Note: the PDK is modified. The flow below ran on ASAP7 with modified .lib files, in which the cells' delays, pin capacitances and power were randomly rescaled. The results are therefore not those of the original ASAP7. The other PDK files (.lef, .gds, wire RC) are unchanged.

### src/rtl/prog_loader.sv
`timescale 1ns/1ps
// prog_loader: UART (8N1) program-memory loader.
// Receives a framed program image over RXD and writes 16-bit words into
// program memory, holding the CPU in reset while a load is in progress.
// Frame: HDR_BYTE, word count N (0 = 256), N x {hi, lo}, [checksum].
// Optional feature macro: PROG_LOADER_CHECKSUM_EN adds a trailing 8-bit sum
// byte (mod-256 sum of every hi/lo byte) that must match before release.
// Ports:
//   CLK         single clock
//   nRESET      asynchronous active-low reset
//   RXD         UART serial input (asynchronous, idle high)
//   PADDR       program-memory word address
//   PDATA       program-memory write word
//   PWE         one-cycle write strobe
//   CPU_nRESET  active-low CPU reset
//   BUSY        load in progress
//   ERR         sticky load error (framing or checksum)
module prog_loader #(
  parameter int unsigned CLKS_PER_BIT = 16,
  parameter logic [7:0]  HDR_BYTE     = 8'hA5
) (
  input  logic        CLK,
  input  logic        nRESET,
  input  logic        RXD,
  output logic [7:0]  PADDR,
  output logic [15:0] PDATA,
  output logic        PWE,
  output logic        CPU_nRESET,
  output logic        BUSY,
  output logic        ERR
);

  localparam int unsigned CW = 10;
  localparam logic [CW-1:0] BIT_LAST  = CW'(CLKS_PER_BIT - 1);
  localparam logic [CW-1:0] HALF_LAST = CW'(CLKS_PER_BIT / 2 - 1);

  typedef enum logic [1:0] {U_IDLE, U_START, U_DATA, U_STOP} uart_state_e;

  typedef enum logic [2:0] {
    L_IDLE, L_CNT, L_HI, L_LO, L_DONE
`ifdef PROG_LOADER_CHECKSUM_EN
    , L_SUM
`endif
  } load_state_e;

  // RXD synchroniser plus one extra stage for falling-edge detection
  logic rxd_s1_q, rxd_s2_q, rxd_prev_q;

  uart_state_e ustate_q, ustate_d;
  logic [CW-1:0] cnt_q, cnt_d;
  logic [2:0]    bit_idx_q, bit_idx_d;
  logic [7:0]    shift_q, shift_d;
  logic          rx_valid_q, rx_valid_d;
  logic          frm_err_q, frm_err_d;

  load_state_e lstate_q, lstate_d;
  logic [8:0]  rem_q, rem_d;
  logic [7:0]  paddr_q, paddr_d;
  logic [15:0] pdata_q, pdata_d;
  logic        pwe_q, pwe_d;
  logic        cpu_nreset_q, cpu_nreset_d;
  logic        busy_q, busy_d;
  logic        err_q, err_d;
  logic [1:0]  rel_q, rel_d;
`ifdef PROG_LOADER_CHECKSUM_EN
  logic [7:0]  sum_q, sum_d;
`endif

  // UART receiver: start re-check at half bit, then full-bit spaced samples
  always_comb begin
    ustate_d   = ustate_q;
    cnt_d      = cnt_q;
    bit_idx_d  = bit_idx_q;
    shift_d    = shift_q;
    rx_valid_d = 1'b0;
    frm_err_d  = 1'b0;
    case (ustate_q)
      U_IDLE: begin
        if (rxd_prev_q && !rxd_s2_q) begin
          ustate_d = U_START;
          cnt_d    = HALF_LAST;
        end
      end
      U_START: begin
        if (cnt_q == '0) begin
          if (!rxd_s2_q) begin
            ustate_d  = U_DATA;
            cnt_d     = BIT_LAST;
            bit_idx_d = 3'd0;
          end else begin
            ustate_d = U_IDLE;    // glitch: silently abandon
          end
        end else begin
          cnt_d = cnt_q - CW'(1);
        end
      end
      U_DATA: begin
        if (cnt_q == '0) begin
          shift_d   = {rxd_s2_q, shift_q[7:1]};
          cnt_d     = BIT_LAST;
          bit_idx_d = bit_idx_q + 3'd1;
          if (bit_idx_q == 3'd7) ustate_d = U_STOP;
        end else begin
          cnt_d = cnt_q - CW'(1);
        end
      end
      U_STOP: begin
        if (cnt_q == '0) begin
          if (rxd_s2_q) rx_valid_d = 1'b1;
          else          frm_err_d  = 1'b1;
          ustate_d = U_IDLE;
        end else begin
          cnt_d = cnt_q - CW'(1);
        end
      end
      default: ustate_d = U_IDLE;
    endcase
  end

  // Load sequencer
  always_comb begin
    lstate_d     = lstate_q;
    rem_d        = rem_q;
    paddr_d      = paddr_q;
    pdata_d      = pdata_q;
    pwe_d        = 1'b0;
    cpu_nreset_d = cpu_nreset_q;
    busy_d       = busy_q;
    err_d        = err_q;
    rel_d        = {rel_q[0], 1'b1};
`ifdef PROG_LOADER_CHECKSUM_EN
    sum_d        = sum_q;
`endif
    // Address advances in the cycle after the strobe so it is stable during PWE
    if (pwe_q) paddr_d = paddr_q + 8'd1;
    // One-shot CPU release on the second clock after reset deassertion
    if (rel_q == 2'b01) cpu_nreset_d = 1'b1;

    if (frm_err_q) begin
      // Any framing error is fatal to the load; CPU held while ERR is set
      err_d        = 1'b1;
      busy_d       = 1'b0;
      cpu_nreset_d = 1'b0;
      lstate_d     = L_IDLE;
    end else begin
      case (lstate_q)
        L_IDLE: begin
          if (rx_valid_q && (shift_q == HDR_BYTE)) begin
            lstate_d     = L_CNT;
            cpu_nreset_d = 1'b0;
            busy_d       = 1'b1;
            err_d        = 1'b0;
            paddr_d      = 8'd0;
`ifdef PROG_LOADER_CHECKSUM_EN
            sum_d        = 8'd0;
`endif
          end
        end
        L_CNT: begin
          if (rx_valid_q) begin
            rem_d    = (shift_q == 8'd0) ? 9'd256 : {1'b0, shift_q};
            lstate_d = L_HI;
          end
        end
        L_HI: begin
          if (rx_valid_q) begin
            pdata_d[15:8] = shift_q;
`ifdef PROG_LOADER_CHECKSUM_EN
            sum_d         = sum_q + shift_q;
`endif
            lstate_d      = L_LO;
          end
        end
        L_LO: begin
          if (rx_valid_q) begin
            pdata_d[7:0] = shift_q;
            pwe_d        = 1'b1;
`ifdef PROG_LOADER_CHECKSUM_EN
            sum_d        = sum_q + shift_q;
`endif
            rem_d        = rem_q - 9'd1;
            if (rem_q == 9'd1) begin
`ifdef PROG_LOADER_CHECKSUM_EN
              lstate_d = L_SUM;
`else
              lstate_d = L_DONE;
`endif
            end else begin
              lstate_d = L_HI;
            end
          end
        end
`ifdef PROG_LOADER_CHECKSUM_EN
        L_SUM: begin
          if (rx_valid_q) begin
            if (shift_q == sum_q) begin
              lstate_d = L_DONE;
            end else begin
              err_d    = 1'b1;
              busy_d   = 1'b0;
              lstate_d = L_IDLE;
            end
          end
        end
`endif
        L_DONE: begin
          busy_d       = 1'b0;
          cpu_nreset_d = 1'b1;
          lstate_d     = L_IDLE;
        end
        default: lstate_d = L_IDLE;
      endcase
    end
  end

  // State registers
  always_ff @(posedge CLK or negedge nRESET) begin
    if (!nRESET) begin
      rxd_s1_q     <= 1'b1;
      rxd_s2_q     <= 1'b1;
      rxd_prev_q   <= 1'b1;
      ustate_q     <= U_IDLE;
      cnt_q        <= '0;
      bit_idx_q    <= 3'd0;
      shift_q      <= 8'd0;
      rx_valid_q   <= 1'b0;
      frm_err_q    <= 1'b0;
      lstate_q     <= L_IDLE;
      rem_q        <= 9'd0;
      paddr_q      <= 8'd0;
      pdata_q      <= 16'd0;
      pwe_q        <= 1'b0;
      cpu_nreset_q <= 1'b0;
      busy_q       <= 1'b0;
      err_q        <= 1'b0;
      rel_q        <= 2'b00;
`ifdef PROG_LOADER_CHECKSUM_EN
      sum_q        <= 8'd0;
`endif
    end else begin
      rxd_s1_q     <= RXD;
      rxd_s2_q     <= rxd_s1_q;
      rxd_prev_q   <= rxd_s2_q;
      ustate_q     <= ustate_d;
      cnt_q        <= cnt_d;
      bit_idx_q    <= bit_idx_d;
      shift_q      <= shift_d;
      rx_valid_q   <= rx_valid_d;
      frm_err_q    <= frm_err_d;
      lstate_q     <= lstate_d;
      rem_q        <= rem_d;
      paddr_q      <= paddr_d;
      pdata_q      <= pdata_d;
      pwe_q        <= pwe_d;
      cpu_nreset_q <= cpu_nreset_d;
      busy_q       <= busy_d;
      err_q        <= err_d;
      rel_q        <= rel_d;
`ifdef PROG_LOADER_CHECKSUM_EN
      sum_q        <= sum_d;
`endif
    end
  end

  assign PADDR      = paddr_q;
  assign PDATA      = pdata_q;
  assign PWE        = pwe_q;
  assign CPU_nRESET = cpu_nreset_q;
  assign BUSY       = busy_q;
  assign ERR        = err_q;

endmodule

### config.mk
export PLATFORM = asap7
export DESIGN_NAME = prog_loader
export DESIGN_NICKNAME = d
export VERILOG_FILES = /design/src/rtl/prog_loader.sv
export SDC_FILE = /design/constraint.sdc
export NUM_CORES = 1
export LEC_CHECK = 0
export BC_NLDM_LIB_FILES = /design/modified/asap7sc7p5t_AO_RVT_FF_nldm_211120.lib /design/modified/asap7sc7p5t_INVBUF_RVT_FF_nldm_220122.lib /design/modified/asap7sc7p5t_OA_RVT_FF_nldm_211120.lib /design/modified/asap7sc7p5t_SIMPLE_RVT_FF_nldm_211120.lib /design/modified/asap7sc7p5t_SEQ_RVT_FF_nldm_220123.lib
export BUFFER_PORTS_ARGS = -buffer_cell BUFx2_ASAP7_75t_R
export CORE_ASPECT_RATIO = 2
export CORE_UTILIZATION = 57
export CORNER = BC
export CTS_CLUSTER_DIAMETER = 10
export DETAILED_ROUTE_END_ITERATION = 8
export MAX_ROUTING_LAYER = M5
export PLACE_DENSITY_LB_ADDON = 0.15
export SYNTH_ARGS = -nofsm -noshare
export SYNTH_HDL_FRONTEND = slang
export SYNTH_SLANG_ARGS = --single-unit
### constraint.sdc
# times in ps, capacitances in fF
create_clock -name CLK -period 195 [get_ports CLK]
set_input_delay 19.5 -clock CLK [delete_from_list [all_inputs] [get_ports CLK]]
set_output_delay 19.5 -clock CLK [all_outputs]
set_load 0.5 [all_outputs]
### asap7_excerpts/config.mk
# Some lines of asap7/config.mk
# The design's config.mk overrides what is set with ?=.
export DONT_USE_CELLS          = *x1p*_ASAP7* *xp*_ASAP7*
export DONT_USE_CELLS          += SDF* ICG*
export IO_PLACER_H             ?= M4
export IO_PLACER_V             ?= M5
export MIN_ROUTING_LAYER       ?= M2
export MIN_CLK_ROUTING_LAYER   ?= M4
export MAX_ROUTING_LAYER       ?= M7
### asap7_excerpts/tech.lef
# Some lines of asap7/lef/asap7_tech_1x_201209.lef
LAYER M1
  TYPE ROUTING ;
  DIRECTION VERTICAL ;
  PITCH 0.036 ;
  WIDTH 0.018 ;
END M1
LAYER M2
  TYPE ROUTING ;
  DIRECTION HORIZONTAL ;
  WIDTH 0.018 ;
  PITCH 0.045 0.036 ;
END M2
LAYER M3
  TYPE ROUTING ;
  DIRECTION VERTICAL ;
  PITCH 0.036 ;
  WIDTH 0.018 ;
END M3
LAYER M4
  TYPE ROUTING ;
  DIRECTION HORIZONTAL ;
  PITCH 0.048 ;
  WIDTH 0.024 ;
END M4
LAYER M5
  TYPE ROUTING ;
  DIRECTION VERTICAL ;
  PITCH 0.048 ;
  WIDTH 0.024 ;
END M5
LAYER M6
  TYPE ROUTING ;
  DIRECTION HORIZONTAL ;
  PITCH 0.064 ;
  WIDTH 0.032 ;
END M6
LAYER M7
  TYPE ROUTING ;
  DIRECTION VERTICAL ;
  PITCH 0.064 ;
  WIDTH 0.032 ;
  TYPE ROUTING ;
  DIRECTION VERTICAL ;
END M7
# Some lines of asap7/lef/asap7sc7p5t_28_R_1x_220121a.lef
SITE asap7sc7p5t
  CLASS CORE ;
  SIZE 0.054 BY 0.270 ;
END asap7sc7p5t
### asap7_excerpts/setRC.tcl
# Some lines of asap7/setRC.tcl
# kohm/um and fF/um, for estimates until the routed wires are extracted.
set_layer_rc -layer M2 -resistance 4.62311E-02 -capacitance 1.84542E-01
set_layer_rc -layer M3 -resistance 3.63251E-02 -capacitance 1.53955E-01
set_layer_rc -layer M4 -resistance 2.03083E-02 -capacitance 1.89434E-01
set_layer_rc -layer M5 -resistance 1.93005E-02 -capacitance 1.71593E-01
set_layer_rc -layer M6 -resistance 1.18619E-02 -capacitance 1.76146E-01
set_layer_rc -layer M7 -resistance 1.25311E-02 -capacitance 1.47030E-01
set_wire_rc -signal -resistance 3.23151E-02 -capacitance 1.73323E-01
set_wire_rc -clock -resistance 5.13971E-02 -capacitance 1.44549E-01
### asap7_excerpts/modified/cells.lib
/* modified .lib: these are not the original PDK's values */
/* Excerpt of the modified library that the flow read. It holds, for a selection of cell families,
   the type with the most total area after synthesis of the first run. Some cells of the worst setup
   path after layout of the first run are included. Some of that path's arcs have their delay table,
   with only the index points near the path's slews and loads. The other tables are samples, cut to
   their first index points. All files have the units and conditions of the first. Other cells,
   attributes and tables are omitted. */
/* /design/modified/asap7sc7p5t_AO_RVT_FF_nldm_211120.lib (modified) */
library (asap7sc7p5t_AO_RVT_FF_nldm_211120) {
  delay_model : table_lookup;
  capacitive_load_unit (1,ff);
  leakage_power_unit : "1pW";
  time_unit : "1ps";
  voltage_unit : "1V";
  input_threshold_pct_fall : 50;
  input_threshold_pct_rise : 50;
  nom_voltage : 0.77;
  output_threshold_pct_fall : 50;
  output_threshold_pct_rise : 50;
  slew_lower_threshold_pct_fall : 10;
  slew_lower_threshold_pct_rise : 10;
  slew_upper_threshold_pct_fall : 90;
  slew_upper_threshold_pct_rise : 90;
  lu_table_template (delay_template_7x7_x1) {
    variable_1 : input_net_transition;
    variable_2 : total_output_net_capacitance;
  }
  cell (AOI21x1_ASAP7_75t_R) {
    area : 0.11664;
    leakage_power () {
      value : 113.11;
    }
    pin (Y) {
      direction : output;
      function : "(!A1 * !B) + (!A2 * !B)";
      max_capacitance : 23.04;
      timing () {
        related_pin : "A1";
        timing_sense : negative_unate;
        timing_type : combinational;
        cell_rise (delay_template_7x7_x1) {
          index_1 ("5, 10");
          index_2 ("0.36, 0.72, 1.44");
          values ( \
            "4.95356, 5.81363, 7.45236", \
            "5.73393, 6.69007, 8.35719" \
          );
        }
      }
    }
    pin (A1) {
      direction : input;
      capacitance : 1.38856;
    }
    pin (A2) {
      direction : input;
      capacitance : 1.22054;
    }
    pin (B) {
      direction : input;
      capacitance : 1.39061;
    }
  }
}
/* /design/modified/asap7sc7p5t_INVBUF_RVT_FF_nldm_220122.lib (modified) */
library (asap7sc7p5t_INVBUF_RVT_FF_nldm_211120) {
  lu_table_template (delay_template_7x7_x1) {
    variable_1 : input_net_transition;
    variable_2 : total_output_net_capacitance;
  }
  cell (BUFx3_ASAP7_75t_R) {
    area : 0.08748;
    leakage_power () {
      value : 166.995;
    }
    pin (Y) {
      direction : output;
      function : "A";
      max_capacitance : 92.16;
      timing () {
        related_pin : "A";
        timing_sense : positive_unate;
        timing_type : combinational;
        cell_rise (delay_template_7x7_x1) {
          index_1 ("5, 10");
          index_2 ("1.44, 2.88");
          values ( \
            "9.16329, 10.4839", \
            "10.371, 11.6743" \
          );
        }
      }
    }
    pin (A) {
      direction : input;
      capacitance : 0.672708;
    }
  }
  cell (INVx1_ASAP7_75t_R) {
    area : 0.04374;
    leakage_power () {
      value : 66.2109;
    }
    pin (Y) {
      direction : output;
      function : "!A";
      max_capacitance : 46.08;
      timing () {
        related_pin : "A";
        timing_sense : negative_unate;
        timing_type : combinational;
        cell_rise (delay_template_7x7_x1) {
          index_1 ("5, 10");
          index_2 ("0.72, 1.44");
          values ( \
            "2.83143, 3.90805", \
            "3.63719, 4.82483" \
          );
        }
      }
    }
    pin (A) {
      direction : input;
      capacitance : 0.60167;
    }
  }
}
/* /design/modified/asap7sc7p5t_OA_RVT_FF_nldm_211120.lib (modified) */
library (asap7sc7p5t_OA_RVT_FF_nldm_211120) {
  lu_table_template (delay_template_7x7_x1) {
    variable_1 : input_net_transition;
    variable_2 : total_output_net_capacitance;
  }
  power_lut_template (power_template_7x7_x1) {
    variable_1 : input_transition_time;
    variable_2 : total_output_net_capacitance;
  }
  cell (OA21x2_ASAP7_75t_R) {
    area : 0.10206;
    leakage_power () {
      value : 184.693;
    }
    pin (Y) {
      direction : output;
      function : "(A1 * B) + (A2 * B)";
      max_capacitance : 92.16;
      timing () {
        related_pin : "A2";
        timing_sense : positive_unate;
        timing_type : combinational;
        cell_rise (delay_template_7x7_x1) {
          index_1 ("20, 40, 80");
          index_2 ("1.44, 2.88");
          values ( \
            "12.7504, 14.4218", \
            "15.2121, 16.9271", \
            "18.4727, 20.2161" \
          );
        }
      }
      internal_power () {
        related_pin : "B";
        when : "(!A1 * A2)";
        rise_power (power_template_7x7_x1) {
          index_1 ("5, 10");
          index_2 ("1.44, 2.88, 5.76");
          values ( \
            "0.238788, 0.249839, 0.262153", \
            "0.232299, 0.242617, 0.255585" \
          );
        }
      }
    }
    pin (A1) {
      direction : input;
      capacitance : 0.599806;
    }
    pin (A2) {
      direction : input;
      capacitance : 0.629035;
    }
    pin (B) {
      direction : input;
      capacitance : 0.617231;
    }
  }
}
/* /design/modified/asap7sc7p5t_SIMPLE_RVT_FF_nldm_211120.lib (modified) */
library (asap7sc7p5t_SIMPLE_RVT_FF_nldm_250407) {
  lu_table_template (delay_template_7x7) {
    variable_1 : input_net_transition;
    variable_2 : total_output_net_capacitance;
  }
  power_lut_template (power_template_7x7) {
    variable_1 : input_transition_time;
    variable_2 : total_output_net_capacitance;
  }
  cell (AND3x1_ASAP7_75t_R) {
    area : 0.08748;
    cell_leakage_power : 86.4063;
    leakage_power () {
      value : 86.4063;
    }
    pin (Y) {
      direction : output;
      function : "(A * B * C)";
      max_capacitance : 46.08;
      internal_power () {
        related_pin : "C";
        rise_power (power_template_7x7) {
          index_1 ("5, 10, 20");
          index_2 ("0.72, 1.44, 2.88");
          values ( \
            "0.651825, 0.669526, 0.690887", \
            "0.632605, 0.650115, 0.671542", \
            "0.614772, 0.626227, 0.645314" \
          );
        }
      }
    }
    pin (A) {
      direction : input;
      capacitance : 0.614123;
    }
    pin (B) {
      direction : input;
      capacitance : 0.5757;
    }
    pin (C) {
      direction : input;
      capacitance : 0.606692;
    }
  }
  cell (AND5x2_ASAP7_75t_R) {
    area : 0.2916;
    pin (Y) {
      direction : output;
      function : "(A * B * C * D * E)";
      max_capacitance : 368.64;
      timing () {
        related_pin : "E";
        timing_sense : positive_unate;
        timing_type : combinational;
        cell_fall (delay_template_7x7) {
          index_1 ("10, 20, 40, 80");
          index_2 ("5.76, 11.52");
          values ( \
            "15.2758, 19.2419", \
            "17.115, 21.0768", \
            "20.6265, 24.5608", \
            "26.0774, 30.0719" \
          );
        }
      }
    }
    pin (A) {
      direction : input;
      capacitance : 1.02143;
    }
    pin (B) {
      direction : input;
      capacitance : 0.976284;
    }
    pin (C) {
      direction : input;
      capacitance : 1.00617;
    }
    pin (D) {
      direction : input;
      capacitance : 0.974865;
    }
    pin (E) {
      direction : input;
      capacitance : 0.963848;
    }
  }
  cell (NAND2x1_ASAP7_75t_R) {
    area : 0.08748;
    cell_leakage_power : 77.4042;
    leakage_power () {
      value : 77.4042;
    }
    pin (Y) {
      direction : output;
      function : "(!A) + (!B)";
      max_capacitance : 46.08;
    }
    pin (A) {
      direction : input;
      capacitance : 0.971082;
    }
    pin (B) {
      direction : input;
      capacitance : 0.972495;
    }
  }
  cell (NAND2x2_ASAP7_75t_R) {
    area : 0.1458;
    pin (Y) {
      direction : output;
      function : "(!A) + (!B)";
      max_capacitance : 92.16;
      timing () {
        related_pin : "A";
        timing_sense : negative_unate;
        timing_type : combinational;
        cell_rise (delay_template_7x7) {
          index_1 ("40, 80, 160");
          index_2 ("5.76, 11.52, 23.04, 46.08");
          values ( \
            "18.3996, 24.8026, 36.1712, 58.7885", \
            "24.8631, 33.2528, 46.5523, 69.2275", \
            "34.3319, 45.3069, 62.8913, 89.8989" \
          );
        }
      }
    }
    pin (A) {
      direction : input;
      capacitance : 1.88918;
    }
    pin (B) {
      direction : input;
      capacitance : 1.99958;
    }
  }
  cell (NOR2x1_ASAP7_75t_R) {
    area : 0.08748;
    cell_leakage_power : 84.8649;
    leakage_power () {
      value : 84.8649;
    }
    pin (Y) {
      direction : output;
      function : "(!A * !B)";
      max_capacitance : 46.08;
      timing () {
        related_pin : "A";
        timing_sense : negative_unate;
        timing_type : combinational;
        cell_rise (delay_template_7x7) {
          index_1 ("5, 10, 20");
          index_2 ("0.72, 1.44");
          values ( \
            "4.94239, 6.31843", \
            "5.83015, 7.25011", \
            "6.97387, 8.66686" \
          );
        }
      }
    }
    pin (A) {
      direction : input;
      capacitance : 1.15481;
    }
    pin (B) {
      direction : input;
      capacitance : 1.17044;
    }
  }
  cell (OR3x1_ASAP7_75t_R) {
    area : 0.08748;
    cell_leakage_power : 155.078;
    leakage_power () {
      value : 155.078;
    }
    pin (Y) {
      direction : output;
      function : "(A) + (B) + (C)";
      max_capacitance : 46.08;
      timing () {
        related_pin : "A";
        timing_sense : positive_unate;
        timing_type : combinational;
        cell_rise (delay_template_7x7) {
          index_1 ("5, 10");
          index_2 ("0.72, 1.44, 2.88");
          values ( \
            "5.69175, 6.87768, 9.10051", \
            "6.49355, 7.68098, 9.90808" \
          );
        }
      }
    }
    pin (A) {
      direction : input;
      capacitance : 0.673306;
    }
    pin (B) {
      direction : input;
      capacitance : 0.631583;
    }
    pin (C) {
      direction : input;
      capacitance : 0.665656;
    }
  }
  cell (TIEHIx1_ASAP7_75t_R) {
    area : 0.04374;
    cell_leakage_power : 0.873494;
    leakage_power () {
      value : 0.873494;
    }
    pin (H) {
      direction : output;
      function : "1";
    }
  }
  cell (XNOR2x2_ASAP7_75t_R) {
    area : 0.16038;
    cell_leakage_power : 302.555;
    leakage_power () {
      value : 302.555;
    }
    pin (Y) {
      direction : output;
      function : "(A * B) + (!A * !B)";
      max_capacitance : 92.16;
      timing () {
        related_pin : "A";
        timing_sense : non_unate;
        timing_type : combinational;
        cell_rise (delay_template_7x7) {
          index_1 ("5, 10");
          index_2 ("1.44, 2.88, 5.76");
          values ( \
            "15.7588, 17.4821, 20.5759", \
            "16.6369, 18.3643, 21.455" \
          );
        }
      }
    }
    pin (A) {
      direction : input;
      capacitance : 0.930726;
    }
    pin (B) {
      direction : input;
      capacitance : 0.872332;
    }
  }
}
/* /design/modified/asap7sc7p5t_SEQ_RVT_FF_nldm_220123.lib (modified) */
library (asap7sc7p5t_SEQ_RVT_FF_nldm_220123) {
  lu_table_template (delay_template_7x7) {
    variable_1 : input_net_transition;
    variable_2 : total_output_net_capacitance;
  }
  power_lut_template (passive_power_template_7x1) {
    variable_1 : input_transition_time;
  }
  cell (DFFASRHQNx1_ASAP7_75t_R) {
    area : 0.37908;
    leakage_power () {
      value : 232.619;
    }
    pin (QN) {
      direction : output;
      function : "IQN";
      max_capacitance : 46.08;
      timing () {
        related_pin : "CLK";
        timing_sense : non_unate;
        timing_type : rising_edge;
        cell_fall (delay_template_7x7) {
          index_1 ("5, 10, 20, 40");
          index_2 ("2.88, 5.76");
          values ( \
            "34.5999, 41.7285", \
            "35.7379, 42.8644", \
            "37.8133, 44.9402", \
            "40.8752, 48.0078" \
          );
        }
      }
    }
    pin (CLK) {
      direction : input;
      capacitance : 0.387427;
      internal_power () {
        when : "(!D * !RESETN * !SETN * !QN)";
        rise_power (passive_power_template_7x1) {
          index_1 ("5, 10");
          values ( \
            "0.438195, 0.431855" \
          );
        }
      }
    }
    pin (D) {
      direction : input;
      capacitance : 0.48004;
    }
    pin (RESETN) {
      direction : input;
      capacitance : 0.61824;
    }
    pin (SETN) {
      direction : input;
      capacitance : 0.896634;
    }
    ff (IQN,IQNN) {
      clear : "!SETN";
      clocked_on : "CLK";
      next_state : "!D";
      preset : "!RESETN";
    }
  }
}
Results with the modified .lib:
Use of the excerpt's cells after synthesis of the first run

Cells by type:

| cell             | count | area of all instances (µm²) |
|---|---|---|
| DFFASRHQNx1      | 70    | 26.536 |
| OA21x2           | 25    | 2.552 |
| AND3x1           | 27    | 2.362 |
| AOI21x1          | 20    | 2.333 |
| INVx1            | 51    | 2.231 |
| NAND2x1          | 22    | 1.925 |
| OR3x1            | 12    | 1.050 |
| BUFx3            | 7     | 0.612 |
| XNOR2x2          | 3     | 0.481 |
| NOR2x1           | 5     | 0.437 |
| AND5x2           | 1     | 0.292 |
| NAND2x2          | 2     | 0.292 |
| TIEHIx1          | 1     | 0.044 |
| other types (32) | 109   | 12.378 |
| all cells        | 355   | 53.523 |

Worst setup path after layout of the first run, arc by arc

Extracted parasitics: loads include the wires, and delays are computed at the effective capacitance, not at the whole load.

Kind: register to register
Launch clock arrival: 34.2 ps

Arc by arc:

| cell        | arc       | edge in and out | wire delay to the input (ps) | slew at the input (ps) | load capacitance (fF) | arc delay (ps) |
|---|---|---|---|---|---|---|
| DFFASRHQNx1 | CLK -> QN | rise -> fall    | 0.0                          | 10.9                   | 4.57                  | 39.8 |
| AND5x2      | E -> Y    | fall -> fall    | 0.6                          | 27.7                   | 8.00                  | 19.4 |
| AND3x1      | B -> Y    | fall -> fall    | 1.1                          | 14.6                   | 17.03                 | 27.1 |
| NAND2x2     | A -> Y    | fall -> rise    | 1.7                          | 50.3                   | 11.67                 | 26.6 |
| OA21x2      | A2 -> Y   | rise -> rise    | 0.5                          | 36.0                   | 0.57                  | 13.7 |

Arrival time: 164.5 ps
Data required time: 219.3 ps
Setup slack: 54.8 ps

Results with the modified .lib:
==> flow_summary_export.csv, run 1 <==
group,metric,value,unit
final_layout,fin_nets,455,
clocking,cts_sinks,70,
power,switching_share,29.7,%
setup_path,path_class,"reg -> reg",
drt,drt_pass1_iterations,4,
drt,vias,3488,
min_path,worstHoldPathType,"in -> reg",
floorplanning,die_w,8.85,um
clocking,insertion_delay,35,ps
timing,slew_headroom,76.1,%
final_layout,seq_area,26.5,sq um
global_route,grt_max_degree,41,
logic_synthesis,yosys.area.top_type,"DFFASRHQNx1",
global_route,grt_first_pass_wirelength,1.54,mm
placed_design,hpwl,708,um
power,power_frac_seq,48.2,%
logic_synthesis,synth_cell_types,45,
timing,setup_tns,0,ps
power,comb_power_share,26.9,%
final_layout,fillers,523,
logic_synthesis,synthCells,355,
logic_synthesis,synth_flop_cell,"DFFASRHQNx1",
setup_path,worst_setup_path_end_kind,"flip-flop",
run,cap_violations,0,
drt,drt_iter0_drc,58,
logic_synthesis,synth_top_area_share,49.6,%
floorplanning,die-area,139,sq um
clocking,root_buffer,"BUFx4",
logic_synthesis,yosysMostFrequentCell,"DFFASRHQNx1",
clocking,htreeDepth,3,
timing,setup_viol,0,
drt,postRouteAntennaNets,0,
timing,fmax,7130,MHz
setup_path,crit_fanout,19,
floorplanning,rows,50,
floorplanning,die_h,15.7,um
clocking,clk_pin_slew_worst_paths,11,ps
logic_synthesis,ys_ff_latch,70,
timing,rsz0062_at_grt,"no",
logic_synthesis,ys_warn_count,1,
placed_design,gp_congestion,0.556,
logic_synthesis,synth_area_leaders,"DFFASRHQNx1 (50%), OA21x2 (4.8%), AND3x1 (4.4%)",
final_layout,layoutNonFillerInstCount,557,
final_layout,multi_input_area,23.0,sq um
logic_synthesis,synth_commonest_cells,"DFFASRHQNx1 (70), INVx1 (51), AND3x1 (27)",
power,power_frac_clock,24.9,%
timing,fin_crit_sh,71.9,%
clocking,clk_path_buf_depth,2,
floorplanning,initial_core_util,58.3,%
clocking,cts_tree,"done",
final_layout,n_antenna_cell,0,
timing,skew,2.28,ps
power,power.internal,1140,uW
setup_path,critPathLaunchType,"flip-flop",
global_route,grt_pass1_vias,3315,
drt,wl,918,um
logic_synthesis,seq_area_frac_synth,49.6,%
clocking,cts_buffers,9,
power,p_leak,0.0427,uW
drt,wl_per_cell,1.65,um
power,p_switching,481,uW
placed_design,portBuffers,30,
status,run_status,"finished, final reports clean",
global_route,grtUsageTotal,11.4,%
floorplanning,ios,31,
floorplanning,core,91.9,sq um
placed_design,place_inst,538,
setup_path,required,219,ps
timing,maxSlewViolCount,0,
drt,drc,0,
drt,vias_per_cell,6.26,
timing,min_period,140,ps
setup_path,crit_arrival,164,ps
timing,hold_viol_final,0,
global_route,grt_remaining_overflow,0,
power,power_density,26200,nW/um^2
clocking,ctsResizeCount,0,
final_layout,drive_above_1_share,26.0,%
logic_synthesis,syn_area,53.5,sq um
final_layout,areaGrowthSynthToFinish,15.5,%
logic_synthesis,postSynthAreaPerCell,0.151,sq um
logic_synthesis,async_flop_share,100,%
power,vdd_drop_max,9100,uV
timing,worstMarginPinSlew,76.4,ps
-- flip-flops by register name (all words and copies together) (netlist names) --
name / cells
rxd_s2_q: 1
cnt_q: 10
shift_q: 8
PWE: 1
rx_valid_q: 1
lstate_q: 3
rem_q: 9
rxd_s1_q: 1
PDATA: 16
rxd_prev_q: 1
BUSY: 1
CPU_nRESET: 1
bit_idx_q: 3
ustate_q: 2
PADDR: 8
ERR: 1
rel_q: 2
frm_err_q: 1
-- metal layers --
| metal | wire, um | share of wire (%) | global-route usage (%) | vias up |
|---|---|---|---|---|
| M3 | 557 | 61 | 20.8 | 134 |
| M1 | - | - | - | 1343 |
| M6 | 0 | 0 | - | 0 |
| M7 | 0 | 0 | - | - |
| M4 | 39 | 4.2 | 1.68 | 36 |
| M5 | 32 | 3.5 | 3.35 | 0 |
| M2 | 288 | 31 | 15.9 | 1975 |
-- worst max-delay path, stage by stage (launching register included) --
cell and delay [ps]:
DFFASRHQNx1 40, AND5x2 19, AND3x1 27, NAND2x2 27
OA21x2 14
-- stage by stage --
step	hold WS, ps	area, sq um	power (uW)	worst slack, ps	utilization, %
6_report	2.42	61.8	1620	54.8	67.3
5_1_grt	0.558	61.8	1660	49.6	67.3
4_1_cts	1.31	61.8	1620	56.1	67.3
3_5_place_dp	20.6	60.1	1220	57.3	65.5
3_3_place_gp	20.6	60.1	1220	59.1	65.5
2_1_floorplan	0.414	56.6	1200	78.5	-
-- layout by cell type (no fill, tap or decap), types with 3 or more instances in the layout --
| cell | count |
|---|---|
| AND2x2 | 11 |
| AND3x1 | 27 |
| AND4x1 | 6 |
| AND4x2 | 4 |
| AND5x1 | 4 |
| AO21x1 | 14 |
| AOI21x1 | 20 |
| AOI22x1 | 4 |
| BUFx2 | 34 |
| BUFx4 | 9 |
| DFFASRHQNx1 | 70 |
| INVx1 | 51 |
| INVx2 | 4 |
| NAND2x1 | 22 |
| NOR2x1 | 5 |
| OA211x2 | 5 |
| OA21x2 | 25 |
| OAI21x1 | 8 |
| OAI22x1 | 6 |
| OR2x2 | 7 |
| OR3x1 | 12 |
| OR4x1 | 6 |
| TIEHIx1 | 71 |
| XNOR2x2 | 3 |
-- cells by family (layout without fill, tap and decap cells) --
| group | after synthesis | after routing | synth area share [%] |
|---|---|---|---|
| and+or+nand+nor | 117 | 117 | 21.3 |
| buffers and inverters | 70 | 102 | 7.44 |
| DFF | 70 | 70 | 49.6 |
| AOI/OAI and AO/OA | 93 | 93 | 20.4 |
| xor gates and xnor gates | 4 | 4 | 1.20 |
| other | 1 | 71 | 0.0817 |
-- cell type report --
type	count	share of cell area, %
Tie cell	71	5.02
Clock inverter	4	0.401
Timing Repair Buffer	34	4.13
Inverter	52	3.70
Clock buffer	12	1.98
Tap cell	100	4.72
Sequential cell	70	42.9
Multi-Input combinational cell	214	37.1
-- power by group through the flow --
| stage | clock, uW | combinational [uW] | sequential, uW |
|---|---|---|---|
| floorplan | 0 | 487 | 711 |
| global placement | 0 | 427 | 789 |
| detailed placement | 0 | 430 | 790 |
| CTS | 408 | 433 | 779 |
| global route | 422 | 452 | 788 |
| finish | 403 | 435 | 779 |
-- final timing paths --
path                            depth (start not counted)  slack (ps)                  from                     end
max in group asynchronous                               3         142                nRESET   PDATA[10]$_DFFE_PN0P_
min in group asynchronous                               2           4                nRESET      PADDR[1]$_DFF_PN0_
worst min register to register                          1          21    rxd_s1_q$_DFF_PN1_      rxd_s2_q$_DFF_PN1_
worst min-delay path                                    3           2                   RXD      rxd_s1_q$_DFF_PN1_
worst max register to register                          4          55  cnt_q[0]$_DFFE_PN0P_  shift_q[7]$_DFFE_PN0P_
worst max-delay path                                    4          55  cnt_q[0]$_DFFE_PN0P_  shift_q[7]$_DFFE_PN0P_
-- repair_timing --
item,in CTS,in global routing
setup buffers,0,0
hold buffers,3,0
endpoints found under the hold margin,16,0
(Power assumes the default switching activity.)
==> run 2, diff against run 1 <==
--- a/config.mk
+++ b/config.mk
@@ -5,10 +5,11 @@
 export SDC_FILE = /design/constraint.sdc
 export NUM_CORES = 1
 export LEC_CHECK = 0
+export ABC_AREA = 1
 export BC_NLDM_LIB_FILES = /design/modified/asap7sc7p5t_AO_RVT_FF_nldm_211120.lib /design/modified/asap7sc7p5t_INVBUF_RVT_FF_nldm_220122.lib /design/modified/asap7sc7p5t_OA_RVT_FF_nldm_211120.lib /design/modified/asap7sc7p5t_SIMPLE_RVT_FF_nldm_211120.lib /design/modified/asap7sc7p5t_SEQ_RVT_FF_nldm_220123.lib
 export BUFFER_PORTS_ARGS = -buffer_cell BUFx2_ASAP7_75t_R
 export CORE_ASPECT_RATIO = 2
-export CORE_UTILIZATION = 57
+export CORE_UTILIZATION = 54
 export CORNER = BC
 export CTS_CLUSTER_DIAMETER = 10
 export DETAILED_ROUTE_END_ITERATION = 8
==> constraint.sdc (replaced) <==
# times in ps, capacitances in fF
create_clock -name CLK -period 120 [get_ports CLK]
set_input_delay 12 -clock CLK [delete_from_list [all_inputs] [get_ports CLK]]
set_output_delay 12 -clock CLK [all_outputs]
set_load 0.5 [all_outputs]
Results with the modified .lib:
==> flow_summary_export.csv, run 2 <==
group,metric,value,unit
min_path,holdPathEnd,"rxd_s1_q$_DFF_PN1_",
final_layout,areaGrowthSynthToFinish,24.9,%
logic_synthesis,seq_area_frac_synth,49.9,%
timing,slew_headroom,80.7,%
setup_path,crit-reg2reg-launch,"lstate_q[0]$_DFFE_PN0P_",
logic_synthesis,syn_area,53.2,sq um
timing,maxSlewViolCount,0,
global_route,grtUsageTotal,11.5,%
setup_path,path_class,"reg -> reg",
logic_synthesis,synth_cell_types,29,
logic_synthesis,synth_commonest_cells,"INVx1 (73), DFFASRHQNx1 (70), NAND2x1 (45)",
logic_synthesis,ys_warn_count,1,
placed_design,portBuffers,30,
placed_design,place_inst,607,
floorplanning,core,95.9,sq um
drt,postRouteAntennaNets,0,
floorplanning,die_h,16.0,um
final_layout,drive_above_1_share,26.7,%
clocking,htreeDepth,3,
drt,vias_per_cell,5.65,
setup_path,ff2ff_path_depth,6,
timing,hold_viol_final,0,
drt,vias,3596,
setup_path,crit_fanout,8,
clocking,clk_path_buf_depth,2,
final_layout,largest_reg_flops,16,
timing,min_period,117,ps
timing,fin_crit_sh,97.8,%
power,vdd_drop_max,11400,uV
power,p_leak,0.0490,uW
logic_synthesis,async_flop_share,100,%
final_layout,layoutNonFillerInstCount,637,
status,run_status,"finished, final reports clean",
setup_path,reg2reg_to,"rem_q[4]$_DFFE_PN0P_",
logic_synthesis,synthCells,379,
global_route,use_m4,2.11,%
min_path,worstHoldPathType,"in -> reg",
final_layout,final_cell_mix,"INVx1 (73), TIEHIx1 (71), DFFASRHQNx1 (70), NAND2x1 (45), OAI21x1 (41)",
timing,skew,2.67,ps
setup_path,critPathLaunchType,"flip-flop",
logic_synthesis,synth_flop_cell,"DFFASRHQNx1",
floorplanning,die_w,9.02,um
floorplanning,initial_core_util,55.5,%
logic_synthesis,ys_ff_latch,70,
drt,wl_per_cell,1.54,um
setup_path,reg2reg_slack,3,ps
setup_path,worst_setup_path_end_kind,"flip-flop",
drt,drt_iter0_drc,25,
global_route,grt-busiest-layer,"M3",
min_path,min_from,"RXD",
floorplanning,rows,51,
global_route,grt_pass1_vias,3529,
clocking,clk_pin_slew_worst_paths,14,ps
floorplanning,die-area,145,sq um
global_route,grt_remaining_overflow,0,
drt,drc,0,
setup_path,crit_arrival,143,ps
drt,drt_pass1_iterations,4,
final_layout,utilization,69.3,%
logic_synthesis,postSynthAreaPerCell,0.140,sq um
global_route,grt_first_pass_wirelength,1.61,mm
global_route,grt_max_degree,44,
clocking,cts_buffers,9,
placed_design,gp_congestion,0.594,
logic_synthesis,yosys.area.top_type,"DFFASRHQNx1",
drt,dr_wl_m4,59,um
logic_synthesis,yosysMostFrequentCell,"INVx1",
final_layout,final_common_cell,"INVx1",
clocking,root_buffer,"BUFx4",
timing,fmax,8520,MHz
power,power_density,42900,nW/um^2
drt,route.m3.wl,613,um
min_path,min_path_cells,4,
timing,worstMarginPinSlew,61.9,ps
logic_synthesis,synth_top_area_share,49.9,%
run,cap_violations,0,
global_route,globalRoutem2Util,15.0,%
drt,wl,978,um
final_layout,n_antenna_cell,0,
logic_synthesis,synth_area_leaders,"DFFASRHQNx1 (50%), OAI21x1 (9.0%), NAND2x1 (7.4%)",
clocking,insertion_delay,36,ps
clocking,cts_tree,"done",
drt,wl_m2,280,um
placed_design,hpwl,789,um
timing,setup_viol,0,
floorplanning,ios,31,
setup_path,required,145,ps
clocking,cts_sinks,70,
final_layout,fin_nets,533,
global_route,grt_use_m3,22.2,%
[run 2: changes by cell type in the layout (fill, tap and decap cells not counted), moves of 18 or more]
| cell | previous run | this run |
|---|---|---|
| OA21x2 | 25 | 7 |
| OAI21x1 | 8 | 41 |
| INVx1 | 51 | 73 |
| BUFx3 | 0 | 36 |
| AND2x2 | 11 | 30 |
| NAND2x1 | 22 | 45 |
[run 2: area by class of cell]
| type | count | area (sq um) |
|---|---|---|
| fill | 533 | 29.5 |
| tap | 102 | 2.97 |
| timing repair buffer | 76 | 6.36 |
| inverter | 73 | 3.19 |
| tie | 71 | 3.11 |
| multi-input combinational | 229 | 22.7 |
| clock inverter | 7 | 0.627 |
| sequential | 70 | 26.5 |
| clock buffer | 9 | 0.919 |
[run 2: worst max-delay path by stage]
stage                                        from                  endpoint  slack (ps)  depth (start not counted)
after detailed placement     cnt_q[5]$_DFFE_PN0P_      cnt_q[7]$_DFFE_PN0P_           2                          7
after CTS                    cnt_q[5]$_DFFE_PN0P_    shift_q[4]$_DFFE_PN0P_         0.2                          6
after global routing      lstate_q[0]$_DFFE_PN0P_           ERR$_DFFE_PN0P_        -0.6                          6
final                     lstate_q[0]$_DFFE_PN0P_      rem_q[4]$_DFFE_PN0P_           3                          6
after floorplan              cnt_q[6]$_DFFE_PN0P_  bit_idx_q[0]$_DFFE_PN0P_         0.8                          7
after global placement       cnt_q[7]$_DFFE_PN0P_      cnt_q[8]$_DFFE_PN0P_           4                          7
[run 2: what timing repair did]
item,CTS,global route
endpoints found under the hold margin,15,0
setup buffers,0,8
hold buffers,6,0
gates resized for setup,0,1
setup endpoints to repair,0,17
[run 2: per-stage QoR]
step | setup TNS [ps] | power, uW | instance area, sq um | hold slack [ps] | setup WS [ps]
after global placement | 0 | 2190 | 63.7 | 13.1 | 4.07
after detailed placement | 0 | 2190 | 63.7 | 13.2 | 2.06
after floorplan | 0 | 1890 | 56.3 | -7.09 | 0.844
after CTS | 0 | 2840 | 65.7 | 1.75 | 0.219
after global routing | -1.01 | 2920 | 66.4 | 0.533 | -0.609
final | 0 | 2850 | 66.4 | 2.01 | 2.62
[run 2: cells by family (layout without fill, tap and decap cells)]
family	count (synthesis)	after routing	share of synthesized area [%]
simple gates	142	142	24.5
flops	70	70	49.9
other cells	1	71	0.0822
buf+inv	79	165	7.37
xor+xnor	6	6	1.81
compound gates	81	81	16.4
[run 2: critical path, stage by stage (launching register included)]
cell	delay [ps]
DFFASRHQNx1	36
BUFx3	14
NOR2x1	8
AND2x2	13
INVx1	10
AO21x1	16
OAI22x1	6
[run 2: power by group]
group	internal, uW	switching, uW
registers	910	57.9
clock network	350	297
logic	754	480
total	2020	835
[run 2: metal layers]
layer	share of wire (%)	vias to the layer above
M5	2.5	0
M1	-	1435
M7	0	-
M4	6.0	29
M2	29	2008
M3	63	124
M6	0	0
==> run 3, diff against run 2 <==
--- a/config.mk
+++ b/config.mk
@@ -13,8 +13,10 @@
 export CORNER = BC
 export CTS_CLUSTER_DIAMETER = 10
 export DETAILED_ROUTE_END_ITERATION = 8
+export GPL_ROUTABILITY_DRIVEN = 0
 export MAX_ROUTING_LAYER = M5
 export PLACE_DENSITY_LB_ADDON = 0.15
+export RECOVER_POWER = 100
 export SYNTH_ARGS = -nofsm -noshare
 export SYNTH_HDL_FRONTEND = slang
 export SYNTH_SLANG_ARGS = --single-unit
Results with the modified .lib:
==> flow_summary_export.csv, run 3 (synthesis gave the netlist of run 2 again) <==
group,metric,value,unit
placed_design,portBuffers,30,
clocking,cts_sinks,70,
timing,min_period,117,ps
drt,vias,3621,
clocking,clk_pin_slew_worst_paths,14,ps
global_route,grt_max_degree,44,
floorplanning,die_w,9.02,um
drt,wl,985,um
final_layout,n_antenna_cell,0,
setup_path,critical-path-top-delay-family,"flip-flops",
timing,setup_viol,0,
clocking,cts_tree,"done",
timing,fin_hold_ws,2.04,ps
timing,fin_crit_sh,97.8,%
placed_design,dpl_cell_area,63.7,sq um
timing,setup_tns,0,ps
clocking,insertion_delay,36,ps
final_layout,final_cell_mix,"INVx1 (73), TIEHIx1 (71), DFFASRHQNx1 (70), NAND2x1 (45), OAI21x1 (41)",
drt,postRouteAntennaNets,0,
setup_path,critPathLaunchType,"flip-flop",
timing,hold_viol_final,0,
power,p_leak,0.0489,uW
drt,drt_pass1_iterations,4,
setup_path,crit_fanout,8,
power,vdd_drop_max,11400,uV
global_route,grt_remaining_overflow,0,
clocking,root_buffer,"BUFx4",
setup_path,path_class,"reg -> reg",
setup_path,slowest_delay,36,ps
final_layout,fillers,535,
floorplanning,initial_core_util,55.5,%
power,power,2850,uW
clocking,cts_buffers,9,
timing,worstMarginPinSlew,106,ps
final_layout,areaGrowthSynthToFinish,24.7,%
drt,wl_per_cell,1.55,um
power,power_density,42900,nW/um^2
clocking,clk_path_buf_depth,2,
final_layout,largest_reg_flops,16,
setup_path,critical_path.slowest_cell,"DFFASRHQNx1",
final_layout,drive_above_1_share,26.7,%
min_path,worstHoldPathType,"in -> reg",
floorplanning,rows,51,
drt,drc,0,
timing,fmax,8520,MHz
final_layout,fin_nets,533,
drt,drt_iter0_drc,32,
setup_path,crit_arrival,143,ps
placed_design,hpwl,789,um
final_layout,design_area,66.3,sq um
run,cap_violations,0,
floorplanning,core,95.9,sq um
floorplanning,ios,31,
timing,skew,2.63,ps
timing,maxSlewViolCount,0,
timing,slew_headroom,66.9,%
setup_path,required,145,ps
global_route,grt_pass1_vias,3529,
setup_path,crit_buf_inv,2,
setup_path,path_cells,"BUFx3, NOR2x1, AND2x2, INVx1, AO21x1, OAI22x1",
floorplanning,die-area,145,sq um
clocking,htreeDepth,3,
status,run_status,"finished, final reports clean",
global_route,grt_first_pass_wirelength,1.61,mm
global_route,grtUsageTotal,11.5,%
setup_path,worst_setup_path_end_kind,"flip-flop",
drt,vias_per_cell,5.68,
floorplanning,die_h,16.0,um
final_layout,final_common_cell,"INVx1",
run 3: timing repair:
| action | in CTS | in global routing |
|---|---|---|
| endpoints found under the hold margin | 15 | 0 |
| setup buffers | 0 | 8 |
| hold buffers | 6 | 0 |
| endpoints found under the setup margin | 0 | 17 |
| gates resized for setup | 0 | 1 |
run 3: final timing paths:
check                      cells past startpoint                    start                   end  slack, ps
max                                            6  lstate_q[0]$_DFFE_PN0P_  rem_q[4]$_DFFE_PN0P_          3
min                                            4                      RXD    rxd_s1_q$_DFF_PN1_          2
max reg2reg                                    6  lstate_q[0]$_DFFE_PN0P_  rem_q[4]$_DFFE_PN0P_          3
min reg2reg                                    1       rxd_s1_q$_DFF_PN1_    rxd_s2_q$_DFF_PN1_         21
max in group asynchronous                      4                   nRESET    PADDR[3]$_DFF_PN0_         73
min in group asynchronous                      4                   nRESET  rem_q[0]$_DFFE_PN0P_          7
run 3: tightest hold or removal path, stage by stage:
cell and delay (ps):
BUFx2 8, BUFx2 9, BUFx2 9, BUFx2 9
run 3: layer usage:
layer	global-route usage, %	wire (um)	vias up
M2	15.0	281	2015
M7	-	0	-
M4	2.11	62	29
M5	2.38	26	0
M6	-	0	0
M3	22.2	614	142
M1	-	-	1435
run 3: through the flow:
step	worst slack (ps)	std cells	util, %
detailed placement	2.06	607	66.4
CTS	0.219	629	68.4
floorplan	0.844	449	-
global route	-0.609	637	69.2
finish	2.60	637	69.2
global placement	4.07	607	66.4
run 3: layout make-up:
type | instances | area [sq um] | area share (%)
Multi-Input combinational cell | 229 | 22.7 | 34.2
Tap cell | 102 | 2.97 | 4.48
Timing Repair Buffer | 76 | 6.27 | 9.45
Sequential cell | 70 | 26.5 | 40.0
Clock inverter | 7 | 0.627 | 0.945
Inverter | 73 | 3.19 | 4.81
Tie cell | 71 | 3.11 | 4.68
Clock buffer | 9 | 0.919 | 1.38
run 3: power breakdown:
group	total [uW]	switching, uW	internal (uW)	leakage (uW)
clock	648	297	350	0.00184
sequential	968	57.9	910	0.00882
combinational	1230	480	752	0.0382
